[src/rtl/position_smoother.sv]
// Position smoother: samples the per-frame centroid from the measure stage,
// runs a LOST/ACQUIRE/TRACK/COAST track-confidence state machine and an IIR
// filter per axis, and presents registered smoothed coordinates.
module position_smoother #(
  parameter int INPUT_WIDTH = 11,
  parameter int FRAME_X_MAX = 640,
  parameter int FRAME_Y_MAX = 480,
  parameter int ALPHA_SHIFT = 2,
  parameter int ACQ_FRAMES  = 3,
  parameter int MISS_LIMIT  = 4
) (
  input  logic                   clk,
  input  logic                   aresetn,
  input  logic                   enable,
  input  logic [INPUT_WIDTH-1:0] vga_x,
  input  logic [INPUT_WIDTH-1:0] vga_y,
  input  logic [INPUT_WIDTH-1:0] x_position,
  input  logic [INPUT_WIDTH-1:0] y_position,
  output logic [INPUT_WIDTH-1:0] x_smooth,
  output logic [INPUT_WIDTH-1:0] y_smooth,
  output logic                   track_valid,
  output logic                   pos_update
);

  localparam int W = INPUT_WIDTH;
  localparam logic [W-1:0] ALL_ONES = {W{1'b1}};
  localparam logic [W-1:0] X_END    = W'(FRAME_X_MAX);
  localparam logic [W-1:0] Y_END    = W'(FRAME_Y_MAX);
  localparam logic [3:0]   ACQ_N    = 4'(ACQ_FRAMES);
  localparam logic [3:0]   MISS_N   = 4'(MISS_LIMIT);

  typedef enum logic [1:0] {
    ST_LOST,
    ST_ACQUIRE,
    ST_TRACK,
    ST_COAST
  } state_t;

  state_t       state_q, state_d;
  logic [3:0]   hit_cnt_q, hit_cnt_d;
  logic [3:0]   miss_cnt_q, miss_cnt_d;
  logic [W-1:0] filt_x_q, filt_x_d;
  logic [W-1:0] filt_y_q, filt_y_d;
  logic [W-1:0] x_smooth_q, x_smooth_d;
  logic [W-1:0] y_smooth_q, y_smooth_d;
  logic         track_valid_q, track_valid_d;
  logic         pos_update_q, pos_update_d;
  logic         frame_end_q, frame_end_d;
  logic         armed_q, armed_d;
  logic         sample_q, sample_d;

  logic         frame_end;
  logic         frame_rise;
  logic         hit;

  // One IIR step: f + floor((s - f) / 2^ALPHA_SHIFT). The difference is kept
  // one bit wider and shifted arithmetically so the step always lands
  // between f and s and the truncated sum cannot wrap.
  function automatic logic [W-1:0] filt_step(input logic [W-1:0] f,
                                             input logic [W-1:0] s);
    logic signed [W:0] diff;
    logic signed [W:0] step;
    logic        [W:0] sum;
    diff = signed'({1'b0, s}) - signed'({1'b0, f});
    step = diff >>> ALPHA_SHIFT;
    sum  = {1'b0, f} + unsigned'(step);
    return sum[W-1:0];
  endfunction

  assign frame_end  = (vga_x == X_END) && (vga_y == Y_END);
  // armed_q stays low until frame_end has been seen low, so a frame_end that
  // is already high when reset or enable releases never counts as a rise.
  assign frame_rise = frame_end && !frame_end_q && armed_q;
  assign hit        = (x_position != ALL_ONES) && (y_position != ALL_ONES);

  // Next-state, counter, filter and output computation.
  always_comb begin
    // NOTE: every _d gets a default before any branch so no path leaves a
    // variable unassigned, which would infer a latch.
    state_d       = state_q;
    hit_cnt_d     = hit_cnt_q;
    miss_cnt_d    = miss_cnt_q;
    filt_x_d      = filt_x_q;
    filt_y_d      = filt_y_q;
    frame_end_d   = frame_end;
    armed_d       = armed_q | ~frame_end;
    sample_d      = frame_rise;
    pos_update_d  = 1'b0;

    if (sample_q) begin
      pos_update_d = 1'b1;
      unique case (state_q)
        ST_LOST: begin
          if (hit) begin
            state_d   = ST_ACQUIRE;
            filt_x_d  = x_position;
            filt_y_d  = y_position;
            hit_cnt_d = 4'd1;
          end
        end
        ST_ACQUIRE: begin
          if (hit) begin
            filt_x_d  = filt_step(filt_x_q, x_position);
            filt_y_d  = filt_step(filt_y_q, y_position);
            hit_cnt_d = hit_cnt_q + 4'd1;
            if (hit_cnt_d >= ACQ_N) begin
              state_d = ST_TRACK;
            end
          end else begin
            state_d   = ST_LOST;
            hit_cnt_d = 4'd0;
          end
        end
        ST_TRACK: begin
          if (hit) begin
            filt_x_d = filt_step(filt_x_q, x_position);
            filt_y_d = filt_step(filt_y_q, y_position);
          end else if (MISS_N <= 4'd1) begin
            state_d    = ST_LOST;
            hit_cnt_d  = 4'd0;
            miss_cnt_d = 4'd0;
          end else begin
            state_d    = ST_COAST;
            miss_cnt_d = 4'd1;
          end
        end
        ST_COAST: begin
          if (hit) begin
            state_d    = ST_TRACK;
            miss_cnt_d = 4'd0;
            filt_x_d   = filt_step(filt_x_q, x_position);
            filt_y_d   = filt_step(filt_y_q, y_position);
          end else begin
            miss_cnt_d = miss_cnt_q + 4'd1;
            if (miss_cnt_d >= MISS_N) begin
              state_d    = ST_LOST;
              hit_cnt_d  = 4'd0;
              miss_cnt_d = 4'd0;
            end
          end
        end
        default: state_d = ST_LOST;
      endcase
    end

    if (!enable) begin
      state_d      = ST_LOST;
      hit_cnt_d    = 4'd0;
      miss_cnt_d   = 4'd0;
      filt_x_d     = '0;
      filt_y_d     = '0;
      frame_end_d  = 1'b0;
      armed_d      = 1'b0;
      sample_d     = 1'b0;
      pos_update_d = 1'b0;
    end

    // Outputs follow the post-sample state so they change with pos_update.
    track_valid_d = (state_d == ST_TRACK) || (state_d == ST_COAST);
    x_smooth_d    = track_valid_d ? filt_x_d : ALL_ONES;
    y_smooth_d    = track_valid_d ? filt_y_d : ALL_ONES;
  end

  // State, counter, filter, edge-detect and output registers.
  always_ff @(posedge clk or negedge aresetn) begin
    if (!aresetn) begin
      state_q       <= ST_LOST;
      hit_cnt_q     <= 4'd0;
      miss_cnt_q    <= 4'd0;
      filt_x_q      <= '0;
      filt_y_q      <= '0;
      x_smooth_q    <= ALL_ONES;
      y_smooth_q    <= ALL_ONES;
      track_valid_q <= 1'b0;
      pos_update_q  <= 1'b0;
      frame_end_q   <= 1'b0;
      armed_q       <= 1'b0;
      sample_q      <= 1'b0;
    end else begin
      // NOTE: non-blocking assignments so every register samples the values
      // from before this edge, independent of statement order.
      state_q       <= state_d;
      hit_cnt_q     <= hit_cnt_d;
      miss_cnt_q    <= miss_cnt_d;
      filt_x_q      <= filt_x_d;
      filt_y_q      <= filt_y_d;
      x_smooth_q    <= x_smooth_d;
      y_smooth_q    <= y_smooth_d;
      track_valid_q <= track_valid_d;
      pos_update_q  <= pos_update_d;
      frame_end_q   <= frame_end_d;
      armed_q       <= armed_d;
      sample_q      <= sample_d;
    end
  end

  assign x_smooth    = x_smooth_q;
  assign y_smooth    = y_smooth_q;
  assign track_valid = track_valid_q;
  assign pos_update  = pos_update_q;

endmodule

[config.mk]
export PLATFORM = ihp-sg13g2
export DESIGN_NAME = position_smoother
export DESIGN_NICKNAME = d
export VERILOG_FILES = /design/src/rtl/position_smoother.sv
export SDC_FILE = /design/constraint.sdc
export NUM_CORES = 1
export LEC_CHECK = 0
export ABC_AREA = 0
export ABC_CLOCK_PERIOD_IN_PS = 4450
export BUFFER_PORTS_ARGS = -buffer_cell sg13g2_buf_2
export CAP_MARGIN = 30
export CORE_MARGIN = 22
export CORE_UTILIZATION = 23
export DETAILED_ROUTE_END_ITERATION = 16
export PLACE_DENSITY_LB_ADDON = 0.25
export SETUP_SLACK_MARGIN = 0.4
export SYNTH_ARGS = -nofsm -noshare
export SYNTH_HDL_FRONTEND = slang
export SYNTH_SLANG_ARGS = --single-unit
[constraint.sdc]
create_clock -name clk -period 4.45 [get_ports clk]
set_clock_uncertainty 0.1 [all_clocks]
set_input_delay 0.445 -clock clk [delete_from_list [all_inputs] [get_ports clk]]
set_output_delay 0.445 -clock clk [all_outputs]
set_load 0.01 [all_outputs]
[ihp-sg13g2_excerpts/config.mk]
# Some lines of ihp-sg13g2/config.mk
# A value set with ?= is a default, which the design's own settings replace.
export DONT_USE_CELLS += \
sg13g2_lgcp_1 \
sg13g2_sighold \
sg13g2_slgcp_1 \
sg13g2_dfrbp_2
export MIN_ROUTING_LAYER    ?= Metal2
export MAX_ROUTING_LAYER    ?= Metal5
[ihp-sg13g2_excerpts/tech.lef]
# Some lines of ihp-sg13g2/lef/sg13g2_tech.lef
LAYER Metal1
  TYPE ROUTING ;
  DIRECTION HORIZONTAL ;
  PITCH 0.42 ;
  WIDTH 0.16 ;
END Metal1
LAYER Metal2
  TYPE ROUTING ;
  DIRECTION VERTICAL ;
  PITCH 0.48 ;
  WIDTH 0.20 ;
END Metal2
LAYER Metal3
  TYPE ROUTING ;
  DIRECTION HORIZONTAL ;
  PITCH 0.42 ;
  WIDTH 0.20 ;
END Metal3
LAYER Metal4
  TYPE ROUTING ;
  DIRECTION VERTICAL ;
  PITCH 0.48 ;
  WIDTH 0.20 ;
END Metal4
LAYER Metal5
  TYPE ROUTING ;
  DIRECTION HORIZONTAL ;
  PITCH 0.42 ;
  WIDTH 0.20 ;
END Metal5
# Some lines of ihp-sg13g2/lef/sg13g2_stdcell.lef
SITE CoreSite
  CLASS CORE ;
  SIZE 0.48 BY 3.78 ;
END CoreSite
[ihp-sg13g2_excerpts/setRC.tcl]
# Some lines of ihp-sg13g2/setRC.tcl
# kohm/um and pF/um, for estimates until the routed wires are extracted.
set_layer_rc -layer Metal2 -resistance 2.53519E-03 -capacitance 1.69121E-04
set_layer_rc -layer Metal3 -resistance 1.54329E-03 -capacitance 1.82832E-04
set_layer_rc -layer Metal4 -resistance 6.31424E-04 -capacitance 1.66454E-04
set_layer_rc -layer Metal5 -resistance 6.84051E-04 -capacitance 8.57431E-05
set_wire_rc -signal -resistance 2.07259E-03 -capacitance 1.73072E-04
set_wire_rc -clock -resistance 2.48603E-03 -capacitance 1.44812E-04
[ihp-sg13g2_excerpts/cells.lib]
/* Parts of the Liberty data used for synthesis and timing (excerpt, values as in the source). It
   holds, for a selection of cell families, the type with the most instances after synthesis of the
   first run. It also covers part of the worst setup path after synthesis of the first run. Some of
   that path's arcs have their delay table, in full. Other cells, attributes and tables are omitted.
   */
/* ihp-sg13g2/lib/sg13g2_stdcell_typ_1p20V_25C.lib */
library (sg13g2_stdcell_typ_1p20V_25C) {
  delay_model : table_lookup;
  capacitive_load_unit (1,pf);
  leakage_power_unit : "1pW";
  time_unit : "1ns";
  voltage_unit : "1V";
  nom_temperature : 25;
  nom_voltage : 1.2;
  operating_conditions (sg13g2_stdcell_typ_1p20V_25C) {
    process : 1;
    temperature : 25;
    voltage : 1.2;
  }
  lu_table_template (TIMING_DELAY_7x7ds1) {
    variable_1 : input_net_transition;
    variable_2 : total_output_net_capacitance;
  }
  cell (sg13g2_a21oi_1) {
    area : 9.072;
    cell_leakage_power : 114.477;
    pin (Y) {
      direction : "output";
      function : "!((A1*A2)+B1)";
    }
    pin (A1) {
      direction : "input";
      capacitance : 0.00301392;
    }
    pin (A2) {
      direction : "input";
      capacitance : 0.00304949;
    }
    pin (B1) {
      direction : "input";
      capacitance : 0.00287829;
    }
  }
  cell (sg13g2_and3_1) {
    area : 12.7008;
    pin (X) {
      direction : "output";
      function : "(A*B*C)";
      timing () {
        related_pin : "B";
        timing_sense : positive_unate;
        timing_type : combinational;
        cell_rise (TIMING_DELAY_7x7ds1) {
          index_1 ("0.0186, 0.0966, 0.174, 0.3294, 0.6408, 1.263, 2.5074");
          index_2 ("0.001, 0.0234, 0.039, 0.0648, 0.108, 0.18, 0.3");
          values ( \
            "0.0991048, 0.174572, 0.218677, 0.290269, 0.409874, 0.608918, 0.940411", \
            "0.129781, 0.205969, 0.250111, 0.321909, 0.441341, 0.640349, 0.971786", \
            "0.152556, 0.230409, 0.27465, 0.346648, 0.466386, 0.665333, 0.997062", \
            "0.186527, 0.267492, 0.311633, 0.383739, 0.503387, 0.701837, 1.03332", \
            "0.234867, 0.322889, 0.367178, 0.438386, 0.558913, 0.758174, 1.09012", \
            "0.300565, 0.402416, 0.448567, 0.520572, 0.640538, 0.838875, 1.17102", \
            "0.391261, 0.51569, 0.567002, 0.641074, 0.761564, 0.960369, 1.2917" \
          );
        }
      }
    }
    pin (A) {
      direction : "input";
      capacitance : 0.00253572;
    }
    pin (B) {
      direction : "input";
      capacitance : 0.00251441;
    }
    pin (C) {
      direction : "input";
      capacitance : 0.00252248;
    }
  }
  cell (sg13g2_buf_1) {
    area : 7.2576;
    cell_leakage_power : 110.317;
    pin (X) {
      direction : "output";
      function : "A";
    }
    pin (A) {
      direction : "input";
      capacitance : 0.00226339;
    }
  }
  cell (sg13g2_inv_1) {
    area : 5.4432;
    cell_leakage_power : 63.0032;
    pin (Y) {
      direction : "output";
      function : "!(A)";
    }
    pin (A) {
      direction : "input";
      capacitance : 0.00286745;
    }
  }
  cell (sg13g2_nand2b_1) {
    area : 9.072;
    pin (Y) {
      direction : "output";
      function : "!(!A_N*B)";
      timing () {
        related_pin : "A_N";
        timing_sense : positive_unate;
        timing_type : combinational;
        cell_fall (TIMING_DELAY_7x7ds1) {
          index_1 ("0.0186, 0.0966, 0.174, 0.3294, 0.6408, 1.263, 2.5074");
          index_2 ("0.001, 0.0234, 0.039, 0.0648, 0.108, 0.18, 0.3");
          values ( \
            "0.0626503, 0.158686, 0.222765, 0.32854, 0.505194, 0.799829, 1.29049", \
            "0.0948581, 0.191487, 0.25572, 0.361616, 0.538731, 0.83314, 1.32399", \
            "0.11484, 0.211766, 0.276001, 0.381948, 0.558875, 0.853438, 1.34449", \
            "0.142651, 0.240671, 0.305152, 0.411212, 0.588038, 0.882696, 1.37386", \
            "0.179495, 0.280579, 0.34457, 0.450354, 0.627321, 0.922105, 1.41301", \
            "0.224471, 0.333789, 0.397423, 0.502937, 0.67897, 0.973889, 1.46451", \
            "0.27708, 0.403655, 0.467955, 0.573956, 0.750569, 1.04411, 1.53455" \
          );
        }
      }
    }
    pin (A_N) {
      direction : "input";
      capacitance : 0.00224218;
    }
    pin (B) {
      direction : "input";
      capacitance : 0.00302537;
    }
  }
  cell (sg13g2_nor2_1) {
    area : 7.2576;
    cell_leakage_power : 82.9235;
    pin (Y) {
      direction : "output";
      function : "!(A+B)";
    }
    pin (A) {
      direction : "input";
      capacitance : 0.00304068;
    }
    pin (B) {
      direction : "input";
      capacitance : 0.00291906;
    }
  }
  cell (sg13g2_o21ai_1) {
    area : 9.072;
    cell_leakage_power : 126.64;
    pin (Y) {
      direction : "output";
      function : "!((A1+A2)*B1)";
    }
    pin (A1) {
      direction : "input";
      capacitance : 0.00337155;
    }
    pin (A2) {
      direction : "input";
      capacitance : 0.0033406;
    }
    pin (B1) {
      direction : "input";
      capacitance : 0.00320963;
    }
  }
  cell (sg13g2_or4_1) {
    area : 14.5152;
    pin (X) {
      direction : "output";
      function : "(A+B+C+D)";
      timing () {
        related_pin : "C";
        timing_sense : positive_unate;
        timing_type : combinational;
        cell_rise (TIMING_DELAY_7x7ds1) {
          index_1 ("0.0186, 0.0966, 0.174, 0.3294, 0.6408, 1.263, 2.5074");
          index_2 ("0.001, 0.0234, 0.039, 0.0648, 0.108, 0.18, 0.3");
          values ( \
            "0.0632132, 0.130249, 0.173918, 0.24555, 0.365473, 0.564828, 0.896996", \
            "0.102769, 0.170499, 0.214187, 0.285998, 0.4058, 0.605662, 0.937769", \
            "0.128953, 0.197958, 0.241579, 0.313362, 0.433222, 0.632724, 0.965136", \
            "0.166645, 0.238558, 0.282223, 0.353139, 0.472999, 0.672387, 1.00463", \
            "0.218197, 0.297693, 0.340291, 0.411782, 0.531477, 0.730495, 1.06269", \
            "0.285705, 0.380594, 0.42176, 0.493024, 0.612036, 0.811305, 1.14276", \
            "0.365937, 0.482536, 0.530753, 0.601807, 0.721045, 0.919999, 1.25189" \
          );
        }
      }
    }
    pin (A) {
      direction : "input";
      capacitance : 0.00258785;
    }
    pin (B) {
      direction : "input";
      capacitance : 0.00249715;
    }
    pin (C) {
      direction : "input";
      capacitance : 0.00246439;
    }
    pin (D) {
      direction : "input";
      capacitance : 0.00238229;
    }
  }
}
-- After elaboration in Yosys (flattened, before gate mapping)
Index checks and enable logic that the tools add are counted.
- $add $sub $neg: 6
- $lt $le $gt $ge: 2
- equality and inequality tests: 16
- muxes and demuxes: 39
- bitwise gates (word level): 2
- reduce and logical (&&, ||, !) cells: 10
- operator list (operator ; count):
    11-bit two-way mux ; 10
    4-bit two-way mux ; 11
    11-bit one-hot mux with 2 select lines ; 2
    11-bit by 11-bit subtractor with 12-bit output ; 2
    11-bit adder ; 2
    11-bit != test, second input constant ; 2
    2-bit two-way mux ; 8
    3-bit != test, second input constant ; 4
    4-bit one-hot mux with 3 select lines ; 1
    11-bit by 10-bit equality test with 1-bit output, second input constant ; 1
    11-bit by 9-bit equality test with 1-bit output, second input constant ; 1
    4-bit by 1-bit adder with 4-bit output, second input constant ; 2
    2-bit equality test, second input constant ; 4
    2-bit one-hot mux with 4 select lines ; 1
    4-bit one-hot mux with 2 select lines ; 1
    1-bit two-way mux ; 5
    5-bit AND reduction ; 1
    4-bit by 2-bit greater-or-equal comparator with 1-bit output, second input constant ; 1
    4-bit by 3-bit greater-or-equal comparator with 1-bit output, second input constant ; 1
    1-bit logical AND ; 4
    4-bit by 1-bit != test with 1-bit output, second input constant ; 1
    3-bit by 1-bit != test with 1-bit output, second input constant ; 1
    3-bit AND reduction ; 1
    3-bit OR reduction ; 1
    7 further kinds ; 7
- flip-flop bits (word level): 59
- input bits: 47
- output and inout bits: 24
- logic and storage cells: 87

-- Logic depth before layout (Yosys ltp)
Gate-level depths: netlist of the first run.
- depth in word-level cells: 10
- depth in mapped cells: 17
- mapped depth without buffers: 12

-- Least setup slack after synthesis of the first run
OpenSTA, ideal clock, no wires.
- path kind: input to register
- start: in y_position[0]
- end: reg filt_y_q[9]
- library setup time: 0.121 ns
- data arrival time: 2.353 ns
- required time: 4.229 ns
- slack: 1.876 ns
- stages: 16
- buffers on the path: 4
- path through: buf_2 nand2b_1 a221oi_1 or4_1 and3_1 buf_2 a22oi_1 mux2_1 nand4_1 buf_1 a221oi_1 or4_1 buf_1 nor4_1 or3_1 or3_1
- word-level cells in the longest chain between the ends: 6
- elaborated cells between the ends (all ways): 9
- classes of those cells: 2 x add/sub; 1 x eq/ne; 5 x mux; 1 x reduce/logical
- ends and longest elaborated chain (what ; RTL line ; text):
    start: declaration ; 18 ; input logic [INPUT_WIDTH-1:0] y_position,
    11-bit by 11-bit subtractor with 12-bit output / 11-bit != test (equally long branches) ; 64, 74 ;
    11-bit adder / 1-bit logical AND (equally long branches) ; 66, 74 ;
    11-bit two-way mux (on tied branches) ; -- ;
    11-bit one-hot mux with 2 select lines * ; 92 ; unique case (state_q)
    11-bit two-way mux * ; 90 ; if (sample_q) begin
    11-bit two-way mux * ; 146 ; if (!enable) begin
    named net filt_y_d[9] ; 43 ; logic [W-1:0] filt_y_q, filt_y_d;
    end signal: assignment ; 186 ; filt_y_q <= filt_y_d;
    end: declaration ; 43 ;
Mark *: on every way through the listed nets, which the timed path passes. The rest lies on a longest branch.
A chain may end at the register's enable or synchronous reset.

-- Final worst setup path of the first run
- start: in x_position[0]
- end: reg filt_x_q[9]
- word-level cells in the longest chain between the ends: 6
- elaborated cells between the ends (all ways): 9
- classes of those cells: 2 x add/sub; 1 x eq/ne; 5 x mux; 1 x reduce/logical
- ends and longest elaborated chain (what ; RTL line ; text):
    start: declaration ; 17 ; input logic [INPUT_WIDTH-1:0] x_position,
    11-bit by 11-bit subtractor with 12-bit output / 11-bit != test (equally long branches) ; 64, 74 ;
    11-bit adder / 1-bit logical AND (equally long branches) ; 66, 74 ;
    11-bit two-way mux (on tied branches) ; -- ;
    11-bit one-hot mux with 2 select lines * ; 92 ;
    11-bit two-way mux * ; 90 ;
    11-bit two-way mux * ; 146 ;
    named net filt_x_d[9] ; 42 ; logic [W-1:0] filt_x_q, filt_x_d;
    end signal: assignment ; 185 ; filt_x_q <= filt_x_d;
    end: declaration ; 42 ;
Marks and branches as above.

-- Use of the excerpt's cells after synthesis of the first run
- cells by type (cell type ; count ; area (um^2)):
    nor2_1 ; 87 ; 631.4
    inv_1 ; 66 ; 359.3
    a21oi_1 ; 64 ; 580.6
    buf_1 ; 59 ; 428.2
    o21ai_1 ; 57 ; 517.1
    nand2b_1 ; 28 ; 254.0
    and3_1 ; 13 ; 165.1
    or4_1 ; 6 ; 87.1
    types not in the excerpt (22) ; 435 ; 6892.0
    total ; 815 ; 9914.8

-- Slew, load and delay along the worst setup path after synthesis of the first run
OpenSTA, ideal clock, no wires.
- path kind: input to register
- arrival at the input port: 0.4450 ns
- arcs (cell type ; arc ; edge in and out ; input transition (ns) ; fanout ; load (pF) ; cell delay (ns) ; arrival at the output (ns)):
    buf_2 ; A to X ; fall to fall ; 0.0000 ; 7 ; 0.0199 ; 0.0776 ; 0.5226
    nand2b_1 ; A_N to Y ; fall to fall ; 0.0426 ; 2 ; 0.0060 ; 0.0939 ; 0.6165
    a221oi_1 ; B2 to Y ; fall to rise ; 0.0534 ; 4 ; 0.0109 ; 0.2091 ; 0.8256
    or4_1 ; C to X ; rise to rise ; 0.2048 ; 2 ; 0.0057 ; 0.1509 ; 0.9766
    and3_1 ; B to X ; rise to rise ; 0.0402 ; 1 ; 0.0027 ; 0.1132 ; 1.0898
    buf_2 ; A to X ; rise to rise ; 0.0314 ; 5 ; 0.0200 ; 0.0913 ; 1.1811
    a22oi_1 ; A2 to Y ; rise to fall ; 0.0522 ; 3 ; 0.0130 ; 0.1140 ; 1.2950
    mux2_1 ; S to X ; fall to rise ; 0.1132 ; 2 ; 0.0058 ; 0.1682 ; 1.4633
    nand4_1 ; A to Y ; rise to fall ; 0.0429 ; 1 ; 0.0022 ; 0.0753 ; 1.5386
    buf_1 ; A to X ; fall to fall ; 0.0684 ; 6 ; 0.0174 ; 0.1147 ; 1.6533
    a221oi_1 ; A1 to Y ; fall to rise ; 0.0630 ; 1 ; 0.0026 ; 0.1374 ; 1.7906
    or4_1 ; A to X ; rise to rise ; 0.1032 ; 1 ; 0.0023 ; 0.1172 ; 1.9078
    buf_1 ; A to X ; rise to rise ; 0.0256 ; 4 ; 0.0124 ; 0.0861 ; 1.9939
    nor4_1 ; A to Y ; rise to fall ; 0.0602 ; 1 ; 0.0026 ; 0.0522 ; 2.0461
    or3_1 ; A to X ; fall to fall ; 0.0787 ; 2 ; 0.0054 ; 0.1687 ; 2.2148
    or3_1 ; B to X ; fall to fall ; 0.0419 ; 1 ; 0.0014 ; 0.1380 ; 2.3528
- data arrival time: 2.3528 ns
- required time: 4.2288 ns
- slack: 1.8760 ns

==> results.sh, run 1 <==
export IMPL_leakage_nw=2010
export IMPL_syn_area_um2=9920
export IMPL_clkTransAtPathRegs_ns=0.03
export IMPL_path_common_cell="a221oi_1"
export IMPL_drt_pass1_iterations=4
export IMPL_gr_total_overflow=0
export IMPL_worst_path_max_delay_cell="a221oi_1"
export IMPL_yosys_register_bits=56
export IMPL_slowest_delay_ns=0.34
export IMPL_maxSlewHeadroom_pct=81.3
export IMPL_crit_type="input pin to register"
export IMPL_layout_common_cells="87 x nor2_1, 70 x buf_2, 66 x inv_1, 64 x a21oi_1"
export IMPL_power_density_nw_per_um2=100
export IMPL_die_w_um=252
export IMPL_p_int_w=0.000869
export IMPL_finalSetupViolCount=0
export IMPL_drt_vias_per_instance=6.40
export IMPL_rsz0062_at_grt="false"
export IMPL_num_fill_cells=3054
export IMPL_drive_gt1_share_pct=9.40
export IMPL_worstPathRequired_ns=4.41
export IMPL_grt_pass1_vias=5463
export IMPL_final_util_pct=24.7
export IMPL_crit_chain="buf_2 > nand3b_1 > a221oi_1 > o21ai_1 > nand3_1 > nand4_1 > nand2_1 > a221oi_1 > or4_1 > a221oi_1 > nand3b_1 > nand4_1 > or4_1"
export IMPL_combPwrFrac_pct=9.4
export IMPL_drtIter0Drc=259
export IMPL_via_count=5513
export IMPL_multi_input_area_um2=6210
export IMPL_ir_drop_mv=1.41
export IMPL_final_max_slew_viol_count=0
export IMPL_finalCritPeriodShare_pct=67.6
export IMPL_htree_levels=3
export IMPL_power_switching_w=0.000177
export IMPL_yosysWarnings=1
export IMPL_gp_congestion=0.471
export IMPL_post_cts_resized=0
export IMPL_cts_sinks=56
export IMPL_drt_metal2_wl_mm=12.9
export IMPL_hpwl_mm=19.1
export IMPL_grt_pass1_wl_mm=35.6
export IMPL_sw_frac_of_total_pct=16.9
export IMPL_hold_viol_final=0
export IMPL_std_cell_rows=54
export IMPL_seq_area_um2=2740
export IMPL_wl_metal3_mm=9.78
export IMPL_initial_core_util_pct=23.4
export IMPL_fp_dieArea_um2=63300
export IMPL_grtUsageTotal_pct=4.80
export IMPL_final_common_cell="nor2_1"
export IMPL_cts_tree="built"
export IMPL_metal4_length_um=480
export IMPL_ios=71
export IMPL_drc=0
export IMPL_syn_num_nets=862
export IMPL_synthDistinctLibCells=30
export IMPL_hp_class="register to register"
export IMPL_grt_max_degree=9
export IMPL_syn_to_final_growth_pct=5.62
export IMPL_routed_top_layer="Metal4"
export IMPL_critical_path_endpoint_type="register"
export IMPL_wire_per_inst_um=26.9
export IMPL_cts_buffers=9
export IMPL_fin_tns_setup_ns=0
export IMPL_insertion_delay_ns=0.18
export IMPL_clk_path_buf_depth=2
export IMPL_power_frac_seq_pct=65.0
export IMPL_max_freq_mhz=332
export IMPL_port_buffers=70
export IMPL_cts_setup_buffers=0
export IMPL_worstMarginPinSlew_ns=0.469
export IMPL_synthesis_instances=815
export IMPL_clockPowerShare_pct=25.6
export IMPL_n_antenna_cell=0
export IMPL_ys_seq_area_share_pct=27.7
export IMPL_antenna_found_initial=0
export IMPL_drv_fanout=0
export IMPL_status="finished clean"
export IMPL_n_tap_cell=0
export IMPL_finalWirelength_mm=23.2
export IMPL_critPathArrivalTime_ns=2.97
export IMPL_root_buffer="buf_8"
export IMPL_die_h_um=252
export IMPL_cts_hold_buffers=0
export IMPL_critPathMaxFanout=6
export IMPL_final_net_count=911
export IMPL_ant_nets=0
export IMPL_maxCapViolations=0
export IMPL_synth_area_per_cell_um2=12.2
export IMPL_core_area_um2=42300
export IMPL_startpoint_type="input pin"
export IMPL_min_period_ns=3.01
synthesized netlist by cell type:
cell type	n	share of area [%]
nor2_1	87	6.4
inv_1	66	3.6
a21oi_1	64	5.9
buf_1	59	4.3
nand2_1	57	4.2
o21ai_1	57	5.2
dfrbpq_1	56	28
nand3_1	40	3.7
xnor2_1	31	4.5
a21o_1	29	3.7
nor3_1	29	2.7
nand2b_1	28	2.6
a22oi_1	23	2.5
nand4_1	23	2.5
a221oi_1	19	2.8
and2_1	19	1.7
nor4_1	16	1.8
xor2_1	16	2.3
nor2b_1	15	1.4
buf_2	14	1.3
and3_1	13	1.7
mux2_1	11	2.0
nand3b_1	11	1.4
or3_1	10	1.3
or2_1	9	0.82
or4_1	6	0.88
and4_1	3	0.44
buf_8	2	0.48
and3_2	1	0.13
nor4_2	1	0.22
final timing paths:
kind,start,slack (ns),to,cells after the start
setup reg to reg,filt_x_q[1]$_DFF_PN0_,1.53,filt_x_q[9]$_DFF_PN0_,12
hold / removal,frame_end_q$_DFF_PN0_,0.20,sample_q$_DFF_PN0_,2
max in group asynchronous,aresetn,2.90,x_smooth[3]$_DFF_PN1_,5
setup / recovery,x_position[0],1.44,filt_x_q[9]$_DFF_PN0_,13
hold reg to reg,frame_end_q$_DFF_PN0_,0.20,sample_q$_DFF_PN0_,2
min in group asynchronous,aresetn,0.38,x_smooth[10]$_DFF_PN1_,1
cells by family (layout without fill, tap and decap cells):
kind of cell | after synthesis | in the layout | synth area share, %
flip-flops | 56 | 56 | 27.7
XOR/XNOR | 47 | 47 | 6.88
multiplexers | 11 | 11 | 2.01
AO/OA/AOI/OAI | 192 | 192 | 20.1
buffers and inverters | 141 | 188 | 9.70
AND/OR/NAND/NOR | 368 | 368 | 33.7
critical path: cells and delay by family:
kind,cells,cell delay [ns]
buffers and inverters,1,0.08
AO/OA/AOI/OAI,4,1.04
AND/OR/NAND/NOR,8,1.39
power by group through the flow:
stage	Sequential (W)	Combinational, W	Clock, W
6_report	0.000681	0.0000988	0.000268
5_1_grt	0.000680	0.000111	0.000291
4_1_cts	0.000680	0.0000995	0.000277
3_5_place_dp	0.000687	0.0000990	0
3_3_place_gp	0.000687	0.0000997	0
2_1_floorplan	0.000688	0.0000625	0
metal layers:
layer   global-route usage, %  up-vias
Metal5                      0        -
Metal4                      0        0
Metal3                   7.40       89
Metal2                   12.3     2486
Metal1                      -     2938
metrics by stage:
step / hold WS (ns) / total power (W) / cell area, µm² / setup WS [ns] / instances
floorplan: 0.174 / 0.000750 / 9920 / 1.88 / 815
global placement: 0.188 / 0.000787 / 10300 / 1.38 / 853
detailed placement: 0.192 / 0.000786 / 10300 / 1.32 / 853
CTS: 0.200 / 0.00106 / 10500 / 1.50 / 862
global route: 0.222 / 0.00108 / 10500 / 1.22 / 862
finish: 0.197 / 0.00105 / 10500 / 1.44 / 862
sequential cells by signal, indices dropped and copies added (netlist names):
name         count
filt_x_q        11
filt_y_q        11
x_smooth        11
y_smooth        11
hit_cnt_q        4
miss_cnt_q       2
state_q          2
armed_q          1
frame_end_q      1
pos_update       1
sample_q         1
cell type report:
class                   instances  share of cell area (%)
inverters                      66                    3.43
multi-input cells             618                    59.3
clock buffers                   9                    2.03
repair buffers                113                    9.04
flip-flops and latches         56                    26.2
No activity file was read; power rests on OpenSTA's default activity.
==> inputs of run 2 (changes only) <==
--- a/config.mk
+++ b/config.mk
@@ -6,7 +6,7 @@
 export NUM_CORES = 1
 export LEC_CHECK = 0
 export ABC_AREA = 0
-export ABC_CLOCK_PERIOD_IN_PS = 4450
+export ABC_CLOCK_PERIOD_IN_PS = 3000
 export BUFFER_PORTS_ARGS = -buffer_cell sg13g2_buf_2
 export CAP_MARGIN = 30
 export CORE_MARGIN = 22
==> constraint.sdc (replaced) <==
create_clock -name clk -period 3 [get_ports clk]
set_clock_uncertainty 0.1 [all_clocks]
set_input_delay 0.3 -clock clk [delete_from_list [all_inputs] [get_ports clk]]
set_output_delay 0.3 -clock clk [all_outputs]
set_load 0.01 [all_outputs]
==> run 2 against run 1 <==
  * Power rose by 49%
  * Cell area is 4.7% higher
  * Global-route usage hardly changed
  * Die area stayed put
  * Combinational power up 56%
==> results.sh, run 2 (synthesis results as in run 1) <==
export IMPL_fin_area_um2=11000
export IMPL_critical_path_endpoint_type="register"
export IMPL_worstPathRequired_ns=2.96
export IMPL_port_buffers=70
export IMPL_root_buffer="buf_8"
export IMPL_syn_to_final_growth_pct=10.6
export IMPL_ant_nets=0
export IMPL_final_util_pct=25.9
export IMPL_wire_per_inst_um=26.0
export IMPL_critPathArrivalTime_ns=2.51
export IMPL_drive_gt1_share_pct=12.3
export IMPL_multi_input_area_um2=6270
export IMPL_startpoint_type="input pin"
export IMPL_finalCritPeriodShare_pct=84.9
export IMPL_gr_total_overflow=0
export IMPL_final_cells=916
export IMPL_worst_path_max_delay_cell="a221oi_1"
export IMPL_grt_max_degree=9
export IMPL_final_common_cell="nor2_1"
export IMPL_ir_drop_mv=6.05
export IMPL_hp_start="frame_end_q$_DFF_PN0_"
export IMPL_finalHoldWorstSlack_ns=0.195
export IMPL_die_w_um=252
export IMPL_antenna_found_initial=0
export IMPL_cts_tree="built"
export IMPL_finalSetupViolCount=0
export IMPL_hpwl_mm=19.3
export IMPL_hp_class="register to register"
export IMPL_drtIter0Drc=275
export IMPL_final_max_slew_viol_count=0
export IMPL_grtUsageTotal_pct=4.82
export IMPL_drt_pass1_iterations=4
export IMPL_cts_hold_buffers=0
export IMPL_reg2reg_slack_ns=0.46
export IMPL_htree_levels=3
export IMPL_rsz0062_at_grt="true"
export IMPL_worstReg2RegStart="filt_x_q[1]$_DFF_PN0_"
export IMPL_clk_path_buf_depth=2
export IMPL_initial_core_util_pct=23.4
export IMPL_path_common_cell="buf_2"
export IMPL_via_count=5802
export IMPL_num_fill_cells=3044
export IMPL_drt_metal2_wl_mm=13.5
export IMPL_cts_buffers=9
export IMPL_slowest_delay_ns=0.23
export IMPL_n_tap_cell=0
export IMPL_layout_common_cells="87 x nor2_1, 85 x buf_1, 80 x buf_2, 63 x inv_1, 62 x a21oi_1"
export IMPL_maxCapViolations=0
export IMPL_whs_path_depth=2
export IMPL_hold_end="sample_q$_DFF_PN0_"
export IMPL_fp_dieArea_um2=63300
export IMPL_final_net_count=965
export IMPL_wl_metal3_mm=10.0
export IMPL_std_cell_rows=54
export IMPL_clkTransAtPathRegs_ns=0.03
export IMPL_grt_pass1_vias=5605
export IMPL_power_density_nw_per_um2=143
export IMPL_seq_area_um2=2750
export IMPL_insertion_delay_ns=0.18
export IMPL_crit_type="input pin to register"
export IMPL_cts_sinks=56
export IMPL_drt_vias_per_instance=6.33
export IMPL_hold_viol_final=0
export IMPL_leakage_nw=1980
export IMPL_r2r_end="filt_x_q[9]$_DFF_PN0_"
export IMPL_grt_pass1_wl_mm=36.0
export IMPL_status="finished clean"
export IMPL_min_period_ns=2.55
export IMPL_critPathMaxFanout=6
export IMPL_max_freq_mhz=393
export IMPL_gp_congestion=0.470
export IMPL_finalWirelength_mm=23.8
export IMPL_ios=71
export IMPL_metal4_length_um=332
export IMPL_drc=0
export IMPL_dp_cells=863
export IMPL_worstMarginPinSlew_ns=0.381
export IMPL_crit_chain="buf_2 > nor2b_1 > a221oi_1 > buf_2 > o21ai_1 > buf_1 > buf_2 > a22oi_1 > or3_1 > buf_1 > nor2_1 > a221oi_1 > and2_2 > a221oi_1 > buf_2 > nand4_1 > a22oi_1 > or4_1"
export IMPL_placed_cell_area_um2=10300
export IMPL_fin_tns_setup_ns=0
export IMPL_maxSlewHeadroom_pct=84.8
export IMPL_reg2regPathDepth=17
export IMPL_core_area_um2=42300
export IMPL_die_h_um=252
export IMPL_n_antenna_cell=0
export IMPL_drv_fanout=0
run 2: worst max-delay path, delay by kind of cell:
kind / cells / cell delay [ns]
compound gates: 6 / 0.82
buf+inv: 6 / 0.65
simple gates: 6 / 0.73
run 2: area by class of cell:
class	count	share of cell area, %
flip-flops and latches	56	25.1
clock buffers	9	1.94
multi-input cells	618	57.1
inverters	66	3.33
repair buffers	167	12.5
run 2: per-layer routing:
layer	up-vias	part of all wire (%)	track usage, %
Metal5	-	0.080	0
Metal4	4	1.4	0
Metal3	105	42	7.46
Metal2	2650	57	12.3
Metal1	3043	-	-
run 2: power by group:
part | internal [W] | switching [W] | total (W)
logic | 0.0000634 | 0.0000907 | 0.000154
clock network | 0.000221 | 0.000179 | 0.000401
registers | 0.00101 | 0.000000104 | 0.00101
total | 0.00129 | 0.000269 | 0.00157
run 2: per-stage QoR:
stage / setup slack [ns] / power, W
detailed placement: 0.0906 / 0.00117
floorplan: 0.571 / 0.00111
CTS: 0.404 / 0.00157
global placement: 0.196 / 0.00117
global route: 0.267 / 0.00161
finish: 0.453 / 0.00157
run 2: how the worst max path moves through the flow:
stage / start / endpoint / slack, ns / cells after the start
after CTS: filt_x_q[1]$_DFF_PN0_ / x_smooth[8]$_DFF_PN1_ / 0.40 / 13
after global placement: x_position[0] / filt_x_q[9]$_DFF_PN0_ / 0.20 / 14
after detailed placement: x_position[0] / filt_x_q[9]$_DFF_PN0_ / 0.09 / 14
final: x_position[1] / filt_x_q[9]$_DFF_PN0_ / 0.45 / 18
after floorplan: y_position[0] / filt_y_q[9]$_DFF_PN0_ / 0.57 / 16
after global routing: filt_x_q[1]$_DFF_PN0_ / filt_x_q[9]$_DFF_PN0_ / 0.27 / 17
run 2: what timing repair did:
item	CTS	global route
setup buffers	10	34
endpoints found under the hold margin	0	0
setup endpoints to repair	10	24
gates resized for setup	1	23
pin swaps	9	37
gates cloned	0	0
==> inputs of run 3 (changes only) <==
--- a/config.mk
+++ b/config.mk
@@ -6,7 +6,7 @@
 export NUM_CORES = 1
 export LEC_CHECK = 0
 export ABC_AREA = 0
-export ABC_CLOCK_PERIOD_IN_PS = 3000
+export ABC_CLOCK_PERIOD_IN_PS = 2170
 export BUFFER_PORTS_ARGS = -buffer_cell sg13g2_buf_2
 export CAP_MARGIN = 30
 export CORE_MARGIN = 22
==> constraint.sdc (replaced) <==
create_clock -name clk -period 2.17 [get_ports clk]
set_clock_uncertainty 0.1 [all_clocks]
set_input_delay 0.217 -clock clk [delete_from_list [all_inputs] [get_ports clk]]
set_output_delay 0.217 -clock clk [all_outputs]
set_load 0.01 [all_outputs]
==> run 3 against run 2 <==
  * The run now ends with setup timing unresolved
  * Cell count up 22%
  * Sequential cell count unchanged
  * Count of clock-buffer cells in the layout unchanged
  * Via count increased by 8.6%
  * Cell area increased by 17%
  * Combinational power rose by 62%
  * Clock power increased by 39%
  * Critical endpoint is now y_smooth[0]$_DFF_PN1_
  * Largest power group unchanged
==> results.sh, run 3 (synthesis results as in run 1) <==
export IMPL_finalCritPeriodShare_pct=120
export IMPL_gp_congestion=0.515
export IMPL_cts_hold_buffers=0
export IMPL_root_buffer="buf_8"
export IMPL_crit_type="register to register"
export IMPL_wire_per_inst_um=23.3
export IMPL_slowest_delay_ns=0.19
export IMPL_final_net_count=1166
export IMPL_worst_path_max_delay_cell="dfrbpq_2"
export IMPL_die_w_um=252
export IMPL_initial_core_util_pct=23.4
export IMPL_grt_pass1_wl_mm=40.3
export IMPL_drt_vias_per_instance=5.64
export IMPL_cts_buffers=9
export IMPL_num_fill_cells=2999
export IMPL_die_h_um=252
export IMPL_n_tap_cell=0
export IMPL_drv_fanout=0
export IMPL_drive_gt1_share_pct=17.0
export IMPL_cts_tree="built"
export IMPL_insertion_delay_ns=0.18
export IMPL_grtUsageTotal_pct=5.38
export IMPL_finalSetupViolCount=27
export IMPL_layout_common_cells="232 x buf_1, 125 x buf_2, 78 x nor2_1, 66 x inv_1, 57 x o21ai_1"
export IMPL_layout_setup_ws_ns=-0.431
export IMPL_maxSlewHeadroom_pct=90.1
export IMPL_critical_path_endpoint_type="register"
export IMPL_startpoint_type="register"
export IMPL_drtIter0Drc=227
export IMPL_final_max_slew_viol_count=0
export IMPL_clk_path_buf_depth=2
export IMPL_metal4_usage_pct=0
export IMPL_hold_viol_final=0
export IMPL_via_count=6299
export IMPL_std_cell_rows=54
export IMPL_finalWirelength_mm=26.0
export IMPL_min_period_ns=2.60
export IMPL_n_antenna_cell=0
export IMPL_drc=0
export IMPL_fin_tns_setup_ns=-6.13
export IMPL_clkTransAtPathRegs_ns=0.03
export IMPL_worstPathRequired_ns=2.12
export IMPL_rsz0062_at_grt="true"
export IMPL_grtUsagemetal3_pct=9.34
export IMPL_leakage_nw=1880
export IMPL_power_density_nw_per_um2=172
export IMPL_hp_class="input pin to register"
export IMPL_port_buffers=70
export IMPL_critPathMaxFanout=3
export IMPL_ios=71
export IMPL_grt_use_metal2_pct=12.5
export IMPL_hpwl_mm=20.9
export IMPL_path_common_cell="buf_2"
export IMPL_fp_dieArea_um2=63300
export IMPL_final_common_cell="buf_1"
export IMPL_drt_pass1_iterations=4
export IMPL_ant_nets=0
export IMPL_antenna_found_initial=0
export IMPL_ir_drop_mv=8.50
export IMPL_failed_checks="setup timing"
export IMPL_htree_levels=3
export IMPL_core_area_um2=42300
export IMPL_grt_pass1_vias=6564
export IMPL_worstMarginPinSlew_ns=0.249
export IMPL_max_freq_mhz=384
export IMPL_place_ws_ns=-0.375
export IMPL_maxCapViolations=0
export IMPL_cts_sinks=56
export IMPL_critPathArrivalTime_ns=2.55
export IMPL_status="finished, violations left"
export IMPL_syn_to_final_growth_pct=29.0
export IMPL_grt_busiest_layer="Metal2"
export IMPL_grt_max_degree=9
export IMPL_gr_total_overflow=0
## run 3: layout make-up
class	instances	area [µm²]	share of cell area [%]
multi-input combinational	618	6420	50.2
timing repair buffer	368	3040	23.8
sequential	56	2750	21.5
inverter	66	359	2.81
clock buffer	9	212	1.66
## run 3: path summary, 6_finish.rpt
path,start,end,slack [ns],cells after the start
max,filt_y_q[0]$_DFF_PN0_,y_smooth[0]$_DFF_PN1_,-0.43,30
min,vga_y[0],frame_end_q$_DFF_PN0_,0.17,3
max reg2reg,filt_y_q[0]$_DFF_PN0_,y_smooth[0]$_DFF_PN1_,-0.43,30
min reg2reg,armed_q$_DFF_PN0_,armed_q$_DFF_PN0_,0.20,2
max in group asynchronous,aresetn,filt_x_q[1]$_DFF_PN0_,1.25,3
min in group asynchronous,aresetn,y_smooth[10]$_DFF_PN1_,0.19,1
## run 3: layer usage
layer   wire (µm)  part of all wire (%)
Metal5         13                 0.050
Metal4        386                   1.5
Metal3      12100                    47
Metal2      13500                    52
## run 3: power by group
| part | total [W] | switching, W | internal [W] |
|---|---|---|---|
| sequential | 0.00140 | 0.000000111 | 0.00140 |
| clock | 0.000559 | 0.000251 | 0.000306 |
| combinational | 0.000249 | 0.000138 | 0.000111 |
| total | 0.00220 | 0.000389 | 0.00181 |
## run 3: through the flow
stage / utilization [%] / hold WS [ns] / cell area [µm²] / total power, W / instances
6_report: 30.2 / 0.170 / 12800 / 0.00220 / 1117
5_1_grt: 30.2 / 0.168 / 12800 / 0.00228 / 1117
4_1_cts: 29.5 / 0.154 / 12500 / 0.00221 / 1100
3_5_place_dp: 27.7 / 0.194 / 11700 / 0.00165 / 1042
3_3_place_gp: 27.7 / 0.186 / 11700 / 0.00165 / 1042
2_1_floorplan: - / 0.174 / 9990 / 0.00154 / 815
## run 3: what timing repair did
action | in CTS | in global routing
pin swaps | 58 | 49
setup buffers | 49 | 17
gates resized for setup | 37 | 46
setup endpoints to repair | 42 | 50
## run 3: worst max-delay path: cells and delay by family, from the launching register on
family                 cells  cell delay (ns)
buffers and inverters     23             1.57
AND/OR/NAND/NOR            3             0.20
flip-flops                 1             0.19
AO/OA/AOI/OAI              3             0.33
XOR/XNOR                   1             0.09
